**src/rtl/fet_align.sv**
```systemverilog
// rtl/fet_align.sv - halfword-aligning instruction fetch buffer between instruction SRAM and decode
module fet_align #(
  parameter logic [31:0] RESET_PC = 32'h0000_0000
) (
  input  logic        clk,
  input  logic        cpurst,
  input  logic        fet_stall,
  input  logic        redirect,
  input  logic [31:0] redirect_pc,
  input  logic [31:0] isram_rdata,
  input  logic        isram_rvalid,
  output logic        isram_cs,
  output logic [31:0] isram_addr,
  output logic [31:0] fetch_pc,
  output logic [31:0] rv32_instr_todec,
  output logic [15:0] rv16_instr_todec,
  output logic        fe2de_rv16,
  output logic        fetch_valid,
  output logic        cross_bd_ff
);

  // hw[0] is the oldest halfword; hcnt counts valid entries (0..4)
  logic [15:0] hw [4];
  logic [15:0] hn [4];
  logic [2:0]  hcnt;
  logic [2:0]  cnt_s;
  logic [2:0]  cnt_n;
  logic [31:0] faddr;
  logic        outstanding;
  logic        skip_lo;
  logic        is32;
  logic        consume;
  logic        resp;

  assign is32        = (hw[0][1:0] == 2'b11);
  assign fetch_valid = ~redirect & (((hcnt >= 3'd1) & ~is32) | ((hcnt >= 3'd2) & is32));
  assign consume     = fetch_valid & ~fet_stall;
  // a response only counts while its request is still live; stale ones after reset/redirect are dropped
  assign resp        = isram_rvalid & outstanding;

  assign isram_cs         = ~outstanding & (hcnt <= 3'd2) & ~redirect & ~cpurst;
  assign isram_addr       = faddr;
  assign rv16_instr_todec = hw[0];
  assign fe2de_rv16       = ~is32;
  assign rv32_instr_todec = is32 ? {hw[1], hw[0]} : {16'h0000, hw[0]};

  // next buffer contents: shift out the consumed instruction, then append the response behind what remains
  always_comb begin
    hn    = hw;
    cnt_s = hcnt;
    if (consume) begin
      if (is32) begin
        hn[0] = hw[2];
        hn[1] = hw[3];
        cnt_s = hcnt - 3'd2;
      end else begin
        hn[0] = hw[1];
        hn[1] = hw[2];
        hn[2] = hw[3];
        cnt_s = hcnt - 3'd1;
      end
    end
    cnt_n = cnt_s;
    if (resp) begin
      if (skip_lo) begin
        // fetch started at pc[1]=1: the low halfword of the first word precedes the target
        for (int i = 0; i < 4; i++) begin
          if (3'(i) == cnt_s) hn[i] = isram_rdata[31:16];
        end
        cnt_n = cnt_s + 3'd1;
      end else begin
        for (int i = 0; i < 4; i++) begin
          if (3'(i) == cnt_s)        hn[i] = isram_rdata[15:0];
          if (3'(i) == cnt_s + 3'd1) hn[i] = isram_rdata[31:16];
        end
        cnt_n = cnt_s + 3'd2;
      end
    end
  end

  // state update: reset, then redirect flush, then normal consume/append/issue
  always_ff @(posedge clk or posedge cpurst) begin
    if (cpurst) begin
      hw          <= '{default: 16'h0000};
      hcnt        <= 3'd0;
      outstanding <= 1'b0;
      skip_lo     <= 1'b0;
      cross_bd_ff <= 1'b0;
      fetch_pc    <= RESET_PC;
      faddr       <= RESET_PC & ~32'h3;
    end else if (redirect) begin
      hcnt        <= 3'd0;
      outstanding <= 1'b0;
      skip_lo     <= redirect_pc[1];
      cross_bd_ff <= 1'b0;
      fetch_pc    <= redirect_pc;
      faddr       <= {redirect_pc[31:2], 2'b00};
    end else begin
      hw   <= hn;
      hcnt <= cnt_n;
      if (consume) begin
        fetch_pc    <= fetch_pc + (is32 ? 32'd4 : 32'd2);
        cross_bd_ff <= is32 & fetch_pc[1];
      end
      if (isram_cs) begin
        outstanding <= 1'b1;
        faddr       <= faddr + 32'd4;
      end else if (resp) begin
        outstanding <= 1'b0;
      end
      if (resp) skip_lo <= 1'b0;
    end
  end

endmodule

```
**config.mk**
```make
export PLATFORM = asap7
export DESIGN_NAME = fet_align
export DESIGN_NICKNAME = d
export VERILOG_FILES = /design/src/rtl/fet_align.sv
export SDC_FILE = /design/constraint.sdc
export NUM_CORES = 1
export LEC_CHECK = 0
export ABC_AREA = 1
export BUFFER_PORTS_ARGS = -buffer_cell BUFx2_ASAP7_75t_R
export CAP_MARGIN = 10
export CORE_MARGIN = 2.5
export CORE_UTILIZATION = 40
export CORNER = BC
export CTS_CLUSTER_DIAMETER = 10
export DETAILED_ROUTE_END_ITERATION = 6
export SKIP_CTS_REPAIR_TIMING = 1
export SYNTH_ARGS = -nofsm -noshare
export SYNTH_HDL_FRONTEND = slang
export SYNTH_SLANG_ARGS = --single-unit
export TNS_END_PERCENT = 30
```
**constraint.sdc**
```tcl
# times in ps, capacitances in fF
create_clock -name clk -period 638 [get_ports clk]
set_clock_uncertainty 20 [all_clocks]
set_input_delay 63.8 -clock clk [delete_from_list [all_inputs] [get_ports clk]]
set_output_delay 63.8 -clock clk [all_outputs]
set_load 1 [all_outputs]
```
# Word level (Yosys, flattened, before mapping)
# Cells that the tools add are included.
# totals
ff_bits	134
in_bits	69
output_inout_bits	116
elab_cells	84
# classes
add_sub_neg	6
magnitude_cmp	3
n_eq_ne	8
n_mux	34
n_bitwise	15
reduce_logical	8
# op_table
operator	count
16-bit 2-to-1 mux	13
32-bit 2-to-1 mux	6
64-bit 2-to-1 mux	2
48-bit 2-to-1 mux	1
32-bit by 3-bit adder with 32-bit output	1
32-bit by 3-bit adder with 32-bit output (second input constant)	1
3-bit 2-to-1 mux	6
2-bit by 3-bit equality test with 1-bit output (first input constant)	4
1-bit bitwise AND	9
2-bit nonzero test	4
1-bit by 3-bit equality test with 1-bit output (first input constant)	2
3-bit logical NOT	2
1-bit 2-to-1 mux	6
1-bit NOT	5
4-bit AND reduction	1
3-bit by 1-bit adder with 3-bit output (second input constant)	1
3-bit by 2-bit adder with 3-bit output (second input constant)	1
3-bit by 1-bit >= comparator with 1-bit output (second input constant)	1
3-bit by 2-bit >= comparator with 1-bit output (second input constant)	1
3-bit by 2-bit <= comparator with 1-bit output (second input constant)	1
3-bit nonzero test	1
3-bit by 1-bit subtractor with 3-bit output (second input constant)	1
3-bit by 2-bit subtractor with 3-bit output (second input constant)	1
2-bit equality test (second input constant)	1
2 further kinds	2

# Depth between registers and ports, before layout
# Gate-level depths: netlist (run 1).
# depth
depth_word	12
mapped_depth	14
mapped_depth_nobuf	11

# Worst setup path after synthesis (run 1)
# No wires, ideal clock.
# synth_timing
path_type	register to register
start	register hcnt[0]
end	register hw[15] (netlist bit)
setup_ps	15.6
arrival_ps	262.5
path_slack_ps	340.0
path_stages_with_launch	13
n_path_buf	3
period_less_slack_ps	298.0
path_cell_list	DFFASRHQNx1 INVx2 OAI21x1 AOI21x1 NAND2x2 BUFx6f OAI21x1 OAI21x1 BUFx6f AOI21x1 BUFx3 NOR2x1 OAI22x1
# synth_via
elab_chain_len	10
word_cells_on_any_way	19
cone_classes	add/sub: 3; order compare: 2; eq/ne: 3; mux: 4; bitwise: 5; reduce/logical: 2
# synth_rtl
item	line	rtl
start: declaration	25	logic [2:0] hcnt;
start signal: assignment	100	hcnt <= cnt_n;
3-bit by 1-bit >= comparator with 1-bit output or 3-bit by 2-bit >= comparator with 1-bit output (tied branches)	36	assign fetch_valid = ~redirect & (((hcnt >= 3'd1) & ~is32) | ((hcnt >= 3'd2) & is32));
1-bit bitwise AND	36	
1-bit bitwise OR *	36	
1-bit bitwise AND *	36	
via fetch_valid	18	output logic fetch_valid,
1-bit bitwise AND *	37	assign consume = fetch_valid & ~fet_stall;
3-bit 2-to-1 mux *	51	if (consume) begin
3-bit by 1-bit adder with 3-bit output	74	if (3'(i) == cnt_s + 3'd1) hn[i] = isram_rdata[31:16];
2-bit by 3-bit equality test with 1-bit output	74	
2-bit nonzero test (no source line) or 16-bit 2-to-1 mux (tied branches)	n/a	
4-bit AND reduction (no source line) or 64-bit 2-to-1 mux (tied branches)	n/a	
end signal: assignment	99	hw <= hn;
end: declaration	23	logic [15:0] hw [4];
# The timed path passes the listed nets; every way through them passes the cells marked *.
# A chain may end at the register's enable or synchronous reset.

# Worst setup path in the final report (run 1)
# layout_timing
start	register hcnt[0]
end	register hw[26] (netlist bit)
# layout_via
elab_chain_len	11
word_cells_on_any_way	20
cone_classes	add/sub: 3; order compare: 2; eq/ne: 2; mux: 8; bitwise: 5
# layout_rtl
item	line	rtl
3-bit by 1-bit >= comparator with 1-bit output or 3-bit by 2-bit >= comparator with 1-bit output (tied branches)	36	
1-bit bitwise AND	36	
1-bit bitwise OR	36	
1-bit bitwise AND	36	
1-bit bitwise AND	37	
3-bit 2-to-1 mux	51	
3-bit by 1-bit adder with 3-bit output or 2-bit by 3-bit equality test with 1-bit output (tied branches)	74, 68, 73	
2-bit by 3-bit equality test with 1-bit output or 16-bit 2-to-1 mux (tied branches)	74, 73	
16-bit 2-to-1 mux	74	
64-bit 2-to-1 mux	65	if (skip_lo) begin
64-bit 2-to-1 mux *	64	if (resp) begin
# Every way passes the cells marked *; elsewhere a longest branch is shown, timed or not.

==> out/metrics.cfg, run 1 <==
[status]
status = completed

[pwr]
total_power_mw = 1.80
peakVddDrop_mv = 4.25
comb_power_share = 0.493
power.share.sequential = 0.258
cellPowerDensity_nw_per_um2 = 8800
sw_frac = 0.429
clock_power_share = 0.249
power_report.internal_total_mw = 1.03
switching_power_mw = 0.772
power_leakage_nw = 109

[cts]
tritoncts = done
cts.reportedPaths.clkPinSlew_ps = 10
cts.sink_count = 132
cts-buffers-inserted = 17
clockRootBuffer = BUFx8_ASAP7_75t_R
clock_insertion_delay_at_the_later_pin_of_the_skew_report_ps = 63
clk_path_buf_depth = 2
htree_levels = 4

[timing]
final.period_utilization = 0.774
setup_total_negative_slack_ps = 0
final_hold_fails = 0
finalSetupViolCount = 0
timing.final.crit_period_ps = 494
final.hold.worst_slack_ps = 1.09
slew_violations = 0
fmax_mhz = 2030
rsz0062_at_grt = false
worstMarginPinSlew_ps = 276
timing.slew.headroom = 0.137

[setup_path]
delay_of_the_slowest_cell_on_the_worst_path_ps = 118
critical_path.top_delay_family = simple AND/OR/NAND/NOR gates
worst_path_most_repeated_cell = OAI21x1_ASAP7_75t_R
worstPathArrival_ps = 519
timing.critical_path.cells = INVx2 > OAI21x1 > AOI21x1 > NAND2x2 > NAND2x1 > OAI21x1 > NAND2x2 > AOI21x1 > OAI21x1
critPathCaptureType = flip-flop
cp_data_required_time_ps = 663
worst_path_max_delay_cell = NAND2x2_ASAP7_75t_R
worst-setup-path-type = reg2reg
worstSetupStartpointType = flip-flop
worstPathBufferInverterCount = 1
worstPathMaxFanout = 48

[job]
cap_violations = 0

[min_path]
holdCritPathClass = in2reg

[yosys]
post_synth_num_cell_types = 35
mean_instance_size_in_the_synthesized_netlist_um2 = 0.121
synth_area_leaders = DFFASRHQNx1_ASAP7_75t_R 27%, OAI21x1_ASAP7_75t_R 15%, NAND2x1_ASAP7_75t_R 10%
postSynth.asyncResetShare = 1.00
synthesis.area_um2 = 182
synth_sequential_area_ratio = 0.274
synth-warning-count = 1
ys_seq_elements = 132
synth_top_cell_by_area = DFFASRHQNx1_ASAP7_75t_R
netlist_instances = 1506
dominantRegCellSynth = DFFASRHQNx1_ASAP7_75t_R
yosysTopAreaCellShare = 0.274

[detailed_routing]
wl_m2_mm = 1.99
drt-total-wl_mm = 5.22
detail_route.first_pass.iterations = 4
num_vias = 14700
route.m3.wl_mm = 2.46
drcViolationCount = 0
drt-initial-drc-count = 228
detail-route-antenna-nets = 0
dr_wl_m4_um = 573
routedWlPerCell_um = 2.76
route.detailed.vias_per_inst = 7.74

[cells_and_area]
syn_to_final_growth_pct = 12.3
final_core_util = 0.457
final_common_cell = OAI21x1_ASAP7_75t_R
design.final.nets = 1793
final-seq-area_um2 = 50.0
layout.cell_area.non_filler_um2 = 205
number_of_filler_instances_in_the_final_layout = 2406
antenna_cells_inserted = 0
most-common-layout-cells = 236 x OAI21x1_ASAP7_75t_R, 210 x NAND2x1_ASAP7_75t_R, 188 x BUFx2_ASAP7_75t_R, 166 x INVx1_ASAP7_75t_R
share_of_post_route_cells_with_drive_strength_above_1 = 0.244
footprint_of_the_multi_input_gates_um2 = 115

[floorplanning]
starting_utilization_of_the_core_area = 0.407
dieWidth_um = 26.4
row_count = 78
floorplan.die.height_um = 26.4
floorplan.core_area_um2 = 448
dieArea_um2 = 695
boundaryPins = 185

[place]
port-buffer-count = 182
gp_congestion = 0.557
dpl_cell_area_um2 = 198
hpwlAfterDp_mm = 3.71

[grt]
global_route.usage.total = 0.0884
grt_pass1_wl_mm = 7.77
grt-ovfl-total = 0
grt_pass1_vias = 12900
grt_max_degree = 102

==> through the flow <==
| stage | setup WS, ps | cells |
|---|---|---|
| 5_1_grt | 138 | 1893 |
| 6_report | 144 | 1893 |
| 2_1_floorplan | 308 | 1638 |
| 3_3_place_gp | 154 | 1856 |
| 3_5_place_dp | 166 | 1857 |
| 4_1_cts | 164 | 1889 |
==> layout make-up <==
| class | count | share of cell area |
|---|---|---|
| well taps | 156 | 0.0222 |
| clock inverters | 10 | 0.00420 |
| tie cells | 134 | 0.0286 |
| multi-input cells | 1069 | 0.561 |
| inverters | 169 | 0.0365 |
| repair buffers | 201 | 0.0735 |
| flip-flops and latches | 132 | 0.244 |
| clock buffers | 22 | 0.0300 |
==> per-layer routing <==
layer  vias to the layer above  global-route usage  part of all wire
M5                           0              0.0243             0.038
M1                        5302                   -                 -
M2                        8255               0.201              0.38
M3                         958               0.172              0.47
M4                         137              0.0334              0.11
M6                           0                   0                 0
M7                           -                   0                 0
==> sequential cells by signal, summed over array words and instances (netlist names) <==
| signal | cells |
|---|---|
| outstanding | 1 |
| isram_addr | 30 |
| cross_bd_ff | 1 |
| skip_lo | 1 |
| rv16_instr_todec | 16 |
| fetch_pc | 32 |
| hw | 48 |
| hcnt | 3 |
==> Yosys cell counts, types with 32 or more instances <==
cell type / count
AOI21x1_ASAP7_75t_R: 74
AOI22x1_ASAP7_75t_R: 32
DFFASRHQNx1_ASAP7_75t_R: 132
NOR2x1_ASAP7_75t_R: 99
INVx1_ASAP7_75t_R: 167
OAI21x1_ASAP7_75t_R: 236
OA21x2_ASAP7_75t_R: 87
NAND2x1_ASAP7_75t_R: 211
BUFx2_ASAP7_75t_R: 112
AO21x1_ASAP7_75t_R: 89
NAND3x1_ASAP7_75t_R: 51
AND2x2_ASAP7_75t_R: 62
==> worst reg2reg max path, delay by kind of cell (launching register included) <==
kind,cells,stage delay [ps]
simple gates,3,196
compound gates,5,189
flops,1,53
buf+inv,1,19
==> worst paths after layout <==
kind / to / depth (start not counted) / startpoint / slack (ps)
worst max register to register: hw[26] / 9 / hcnt[0] / 144
max in group asynchronous: fetch_pc[28] / 3 / cpurst / 473
worst max-delay path: hw[26] / 9 / hcnt[0] / 144
min in group asynchronous: cross_bd_ff / 2 / cpurst / 4
worst min-delay path: hw[7] / 3 / isram_rdata[23] / 1
worst min register to register: hw[1] / 1 / hw[1] / 26
==> cell families (layout without fill, tap and decap cells) <==
group | count (synthesis) | count (layout) | share of synthesized area
xor gates and xnor gates | 29 | 29 | 0.0255
other | 2 | 134 | 0.000479
buffers and inverters | 303 | 402 | 0.0973
AOI/OAI and AO/OA | 556 | 556 | 0.345
and+or+nand+nor | 484 | 484 | 0.257
DFF | 132 | 132 | 0.274
==> power groups by stage <==
| stage | Sequential [mW] | Clock [mW] | Combinational, mW |
|---|---|---|---|
| after floorplan | 0.458 | 0 | 0.767 |
| after CTS | 0.465 | 0.452 | 0.891 |
| after detailed placement | 0.470 | 0 | 0.888 |
| after global routing | 0.471 | 0.463 | 0.934 |
| final | 0.465 | 0.448 | 0.889 |
| after global placement | 0.469 | 0 | 0.883 |
No activity file was read; power rests on OpenSTA's default activity.
==> inputs of run 2 (changes only) <==
==> constraint.sdc (replaced) <==
# times in ps, capacitances in fF
create_clock -name clk -period 490 [get_ports clk]
set_clock_uncertainty 20 [all_clocks]
set_input_delay 49 -clock clk [delete_from_list [all_inputs] [get_ports clk]]
set_output_delay 49 -clock clk [all_outputs]
set_load 1 [all_outputs]
==> out/metrics.cfg, run 2 (synthesis gave the netlist of run 1 again) <==
[status]
status = completed

[pwr]
comb_power_share = 0.498  ; +0.005
power.share.sequential = 0.252  ; -0.006
peakVddDrop_mv = 4.82  ; +13%
sw_frac = 0.420  ; -0.00832
switching_power_mw = 1.01  ; +30%
cellPowerDensity_nw_per_um2 = 11300  ; +29%
power_report.internal_total_mw = 1.39  ; +35%
total_power_mw = 2.39  ; +33%
power_leakage_nw = 114  ; +4.6%
clock_power_share = 0.250  ; about the same

[floorplanning]
floorplan.die.height_um = 26.4  ; unchanged
row_count = 78  ; unchanged
boundaryPins = 185  ; unchanged
dieArea_um2 = 695  ; unchanged
starting_utilization_of_the_core_area = 0.407  ; unchanged
floorplan.core_area_um2 = 448  ; unchanged
dieWidth_um = 26.4  ; unchanged

[grt]
grt_pass1_vias = 12800  ; -0.34%
grt-ovfl-total = 0  ; unchanged
grt_pass1_wl_mm = 7.79  ; +0.19%
grt_max_degree = 74  ; -27%
global_route.usage.total = 0.0887  ; +0.000265

[timing]
worstMarginPinSlew_ps = 195  ; -80.9 ps
fmax_mhz = 2310  ; +14%
slew_violations = 0  ; unchanged
final_hold_fails = 0  ; unchanged
final.period_utilization = 0.883  ; +0.110
rsz0062_at_grt = false
timing.slew.headroom = 0.390  ; +0.253
timing.final.crit_period_ps = 433  ; -60.8 ps
setup_total_negative_slack_ps = 0  ; unchanged
finalSetupViolCount = 0  ; unchanged

[detailed_routing]
route.detailed.vias_per_inst = 7.59  ; -1.9%
num_vias = 15000  ; +2.5%
detail-route-antenna-nets = 0  ; unchanged
routedWlPerCell_um = 2.66  ; -3.4%
drcViolationCount = 0  ; unchanged
drt-total-wl_mm = 5.27  ; +0.92%
drt-initial-drc-count = 237  ; +3.9%
detail_route.first_pass.iterations = 4  ; unchanged

[min_path]
holdCritPathClass = in2async

[cells_and_area]
design.final.nets = 1878  ; +4.7%
most-common-layout-cells = 265 x BUFx2_ASAP7_75t_R, 236 x OAI21x1_ASAP7_75t_R, 210 x NAND2x1_ASAP7_75t_R, 166 x INVx1_ASAP7_75t_R
largest_register_ffs = 48  ; unchanged
syn_to_final_growth_pct = 15.9
share_of_post_route_cells_with_drive_strength_above_1 = 0.279  ; +0.0353
number_of_filler_instances_in_the_final_layout = 2444  ; +1.6%
antenna_cells_inserted = 0  ; unchanged
final_common_cell = BUFx2_ASAP7_75t_R
top_register = hw

[setup_path]
cp_data_required_time_ps = 516  ; -148 ps
critPathCaptureType = flip-flop
worstSetupStartpointType = flip-flop
worst-setup-path-type = reg2reg
worst_reg2reg_setup_slack_ps = 57  ; -87 ps
worstPathMaxFanout = 36  ; -25%
worstPathArrival_ps = 458  ; -60 ps

[cts]
clock_insertion_delay_at_the_later_pin_of_the_skew_report_ps = 62  ; about the same
cts.sink_count = 132  ; unchanged
tritoncts = done
clockRootBuffer = BUFx8_ASAP7_75t_R
cts.reportedPaths.clkPinSlew_ps = 10  ; about the same
htree_levels = 4  ; unchanged
cts-buffers-inserted = 17  ; unchanged
clk_path_buf_depth = 2  ; unchanged

[job]
cap_violations = 0  ; unchanged

[place]
port-buffer-count = 182  ; unchanged
hpwlAfterDp_mm = 3.73  ; +0.42%
gp_congestion = 0.549  ; -1.3%

[run 2: cell types whose count changed in the layout (fill, tap and decap cells not counted)]
cell,previous run,this run
BUFx2_ASAP7_75t_R,188,265
INVx4_ASAP7_75t_R,8,3
INVx5_ASAP7_75t_R,1,0
INVx3_ASAP7_75t_R,3,5
BUFx8_ASAP7_75t_R,1,4
BUFx3_ASAP7_75t_R,12,20
BUFx6f_ASAP7_75t_R,3,4
[run 2: final timing paths]
kind,cells after the start,startpoint,end
max,11,hcnt[0],hw[4]
max in group asynchronous,3,cpurst,hw[11]
max reg2reg,11,hcnt[0],hw[4]
min in group clk,4,isram_rdata[12],rv16_instr_todec[12]
min reg2reg,2,cross_bd_ff,cross_bd_ff
min,2,cpurst,outstanding
[run 2: metal layers]
layer	wire (um)	track usage
M2	2040	0.207
M3	2490	0.170
M4	560	0.0327
M5	173	0.0232
M6	0	0
M7	0	0
[run 2: area by class of cell]
| class | count | area, um^2 | area share |
|---|---|---|---|
| Multi-Input combinational cell | 1069 | 115 | 0.543 |
| Clock inverter | 6 | 0.467 | 0.00221 |
| Timing Repair Buffer | 286 | 21.4 | 0.101 |
| Inverter | 169 | 7.48 | 0.0354 |
| Clock buffer | 26 | 6.75 | 0.0319 |
| Tie cell | 134 | 5.86 | 0.0277 |
| Sequential cell | 132 | 50.0 | 0.237 |
| Tap cell | 156 | 4.55 | 0.0215 |
[run 2: stage by stage]
| step | instances | utilization | setup WS, ps | hold WS (ps) | area, um^2 |
|---|---|---|---|---|---|
| 2_1_floorplan | 1638 | - | 175 | 22.6 | 188 |
| 3_3_place_gp | 1866 | 0.443 | 61.6 | 24.4 | 198 |
| 3_5_place_dp | 1866 | 0.443 | 57.1 | 24.7 | 198 |
| 4_1_cts | 1898 | 0.459 | 82.0 | -24.6 | 206 |
| 5_1_grt | 1978 | 0.472 | 42.9 | 0.547 | 211 |
| 6_report | 1978 | 0.472 | 57.3 | 0.142 | 211 |
[run 2: critical path: stages (launching register included)]
cell	delay, ps
DFFASRHQNx1_ASAP7_75t_R	53
INVx2_ASAP7_75t_R	19
OAI21x1_ASAP7_75t_R	17
AOI21x1_ASAP7_75t_R	26
NAND2x2_ASAP7_75t_R	21
BUFx3_ASAP7_75t_R	37
NAND2x1_ASAP7_75t_R	23
OAI21x1_ASAP7_75t_R	21
OAI21x1_ASAP7_75t_R	28
NOR2x2_ASAP7_75t_R	74
OAI22x1_ASAP7_75t_R	31
BUFx2_ASAP7_75t_R	19
[run 2: power groups by stage]
stage	Combinational (mW)	Sequential (mW)	Clock, mW
finish	1.19	0.604	0.598
global route	1.25	0.611	0.619
CTS	1.16	0.604	0.604
detailed placement	1.16	0.610	0
global placement	1.15	0.609	0
floorplan	0.998	0.596	0
==> inputs of run 3 (changes only) <==
--- a/config.mk
+++ b/config.mk
@@ -9,10 +9,11 @@
 export BUFFER_PORTS_ARGS = -buffer_cell BUFx2_ASAP7_75t_R
 export CAP_MARGIN = 10
 export CORE_MARGIN = 2.5
-export CORE_UTILIZATION = 40
+export CORE_UTILIZATION = 60
 export CORNER = BC
 export CTS_CLUSTER_DIAMETER = 10
 export DETAILED_ROUTE_END_ITERATION = 6
+export PLACE_DENSITY = 0.84
 export SKIP_CTS_REPAIR_TIMING = 1
 export SYNTH_ARGS = -nofsm -noshare
 export SYNTH_HDL_FRONTEND = slang
==> out/metrics.cfg, run 3 (synthesis gave the netlist of run 1 again) <==
[cts]
cts.sink_count = 132  ; unchanged
clock_insertion_delay_at_the_later_pin_of_the_skew_report_ps = 65  ; +3 ps
htree_levels = 4  ; unchanged
clk_path_buf_depth = 2  ; unchanged
cts.reportedPaths.clkPinSlew_ps = 16  ; +6 ps
cts-buffers-inserted = 17  ; unchanged
clockRootBuffer = BUFx4_ASAP7_75t_R
tritoncts = done

[place]
hpwlAfterDp_mm = 3.44  ; -7.8%
gp_congestion = 0.564  ; +2.7%
port-buffer-count = 182  ; unchanged
dpl_cell_area_um2 = 198  ; -0.22%

[job]
cap_violations = 0  ; unchanged

[status]
status = completed

[floorplanning]
row_count = 63  ; -19%
floorplan.core_area_um2 = 296  ; -34%
dieWidth_um = 22.4  ; -15%
starting_utilization_of_the_core_area = 0.617  ; +0.210
dieArea_um2 = 503  ; -28%
floorplan.die.height_um = 22.4  ; -15%
boundaryPins = 185  ; unchanged

[timing]
fmax_mhz = 2300  ; -0.61%
rsz0062_at_grt = false
slew_violations = 0  ; unchanged
timing.slew.headroom = 0.374  ; -0.0157
timing.final.crit_period_ps = 435  ; +2.66 ps
final_hold_fails = 0  ; unchanged
setup_total_negative_slack_ps = 0  ; unchanged
final.hold.worst_slack_ps = 1.78  ; +1.63 ps
worstMarginPinSlew_ps = 200  ; +5.03 ps
finalSetupViolCount = 0  ; unchanged
final.period_utilization = 0.889  ; +0.00543

[setup_path]
delay_of_the_slowest_cell_on_the_worst_path_ps = 72  ; -2 ps
cp_data_required_time_ps = 519  ; +3 ps
worstPathBufferInverterCount = 3  ; unchanged
worst_path_max_delay_cell = NOR2x2_ASAP7_75t_R
worstPathMaxFanout = 41  ; +14%
worstPathArrival_ps = 464  ; +6 ps
critical_path.top_delay_family = compound AO/OA/AOI/OAI gates
critPathCaptureType = flip-flop
timing.critical_path.cells = INVx2 > OAI21x1 > AOI21x1 > NAND2x2 > BUFx3 > OAI21x1 > OAI21x1 > NOR2x2 > OAI21x1 > OAI22x1 > BUFx2
worst-setup-path-type = reg2reg
worstSetupStartpointType = flip-flop
worst_path_most_repeated_cell = OAI21x1_ASAP7_75t_R

[grt]
grt_pass1_vias = 13100  ; +2.4%
grt_max_degree = 105  ; +42%
grt-ovfl-total = 0  ; unchanged
global_route.usage.total = 0.112  ; +0.0234
grt_pass1_wl_mm = 7.33  ; -5.9%

[detailed_routing]
num_vias = 15300  ; +1.9%
drt-total-wl_mm = 4.91  ; -6.8%
detail-route-antenna-nets = 0  ; unchanged
detail_route.first_pass.iterations = 4  ; unchanged
route.detailed.vias_per_inst = 7.78  ; +2.4%
routedWlPerCell_um = 2.50  ; -6.2%
drcViolationCount = 0  ; unchanged
drt-initial-drc-count = 330  ; +39%

[pwr]
total_power_mw = 2.25  ; -5.9%
power_leakage_nw = 113  ; -0.90%
cellPowerDensity_nw_per_um2 = 10600  ; -6.2%
peakVddDrop_mv = 4.11  ; -15%

[min_path]
holdCritPathClass = in2reg

[cells_and_area]
final_common_cell = BUFx2_ASAP7_75t_R
syn_to_final_growth_pct = 16.2
design.final.nets = 1897  ; +1.0%
most-common-layout-cells = 280 x BUFx2_ASAP7_75t_R, 236 x OAI21x1_ASAP7_75t_R, 210 x NAND2x1_ASAP7_75t_R, 166 x INVx1_ASAP7_75t_R
top_register = hw
final_core_util = 0.717  ; +0.245
antenna_cells_inserted = 0  ; unchanged
share_of_post_route_cells_with_drive_strength_above_1 = 0.286  ; +0.00744
layout.cell_area.non_filler_um2 = 212  ; +0.25%
largest_register_ffs = 48  ; unchanged

==> run 3: changes by cell type in the layout (fill, tap and decap cells not counted), sizes merged <==
cell     before  now
CKINVDC       0    8
BUF         312  323
==> run 3: tightest hold or removal path, cell delays in order <==
cell and delay [ps]:
BUFx2_ASAP7_75t_R 10, BUFx2_ASAP7_75t_R 12, AND2x2_ASAP7_75t_R 14, AO21x1_ASAP7_75t_R 13
==> run 3: worst paths after layout <==
path / from / end / slack, ps / depth (start not counted)
setup / recovery: hcnt[0] / hw[14] / 55 / 11
hold / removal: redirect_pc[10] / isram_addr[10] / 2 / 4
setup reg to reg: hcnt[0] / hw[14] / 55 / 11
hold reg to reg: cross_bd_ff / cross_bd_ff / 26 / 2
max in group asynchronous: cpurst / hw[43] / 365 / 4
min in group asynchronous: cpurst / isram_addr[16] / 3 / 3
==> run 3: area by class of cell <==
| class | count | area [um^2] |
|---|---|---|
| clock buffer | 18 | 3.60 |
| sequential | 132 | 50.0 |
| timing repair buffer | 305 | 23.2 |
| inverter | 169 | 7.48 |
| tap | 126 | 3.67 |
| tie | 134 | 5.86 |
| multi-input combinational | 1069 | 115 |
| fill | 1482 | 83.8 |
| clock inverter | 14 | 3.27 |
==> run 3: metrics by stage <==
stage,setup WS (ps),instances
2_1_floorplan,175,1638
3_3_place_gp,92.9,1835
3_5_place_dp,84.3,1837
4_1_cts,80.2,1869
5_1_grt,39.5,1967
6_report,54.6,1967
==> run 3: metal layers <==
layer  vias to the layer above  global-route usage  wire length [um]
M6                           0                   0                 2
M7                           -                   0                 0
M2                        8274               0.246              1570
M5                           7              0.0232               132
M4                         143              0.0371               713
M1                        5510                   -                 -
M3                        1361               0.236              2500
==> run 3: power breakdown <==
part	leakage [nW]	total (mW)	internal (mW)	switching, mW
Clock	4.73	0.450	0.232	0.218
Sequential	15.4	0.603	0.490	0.113
Combinational	92.7	1.20	0.507	0.693
Total	113	2.25	1.23	1.02
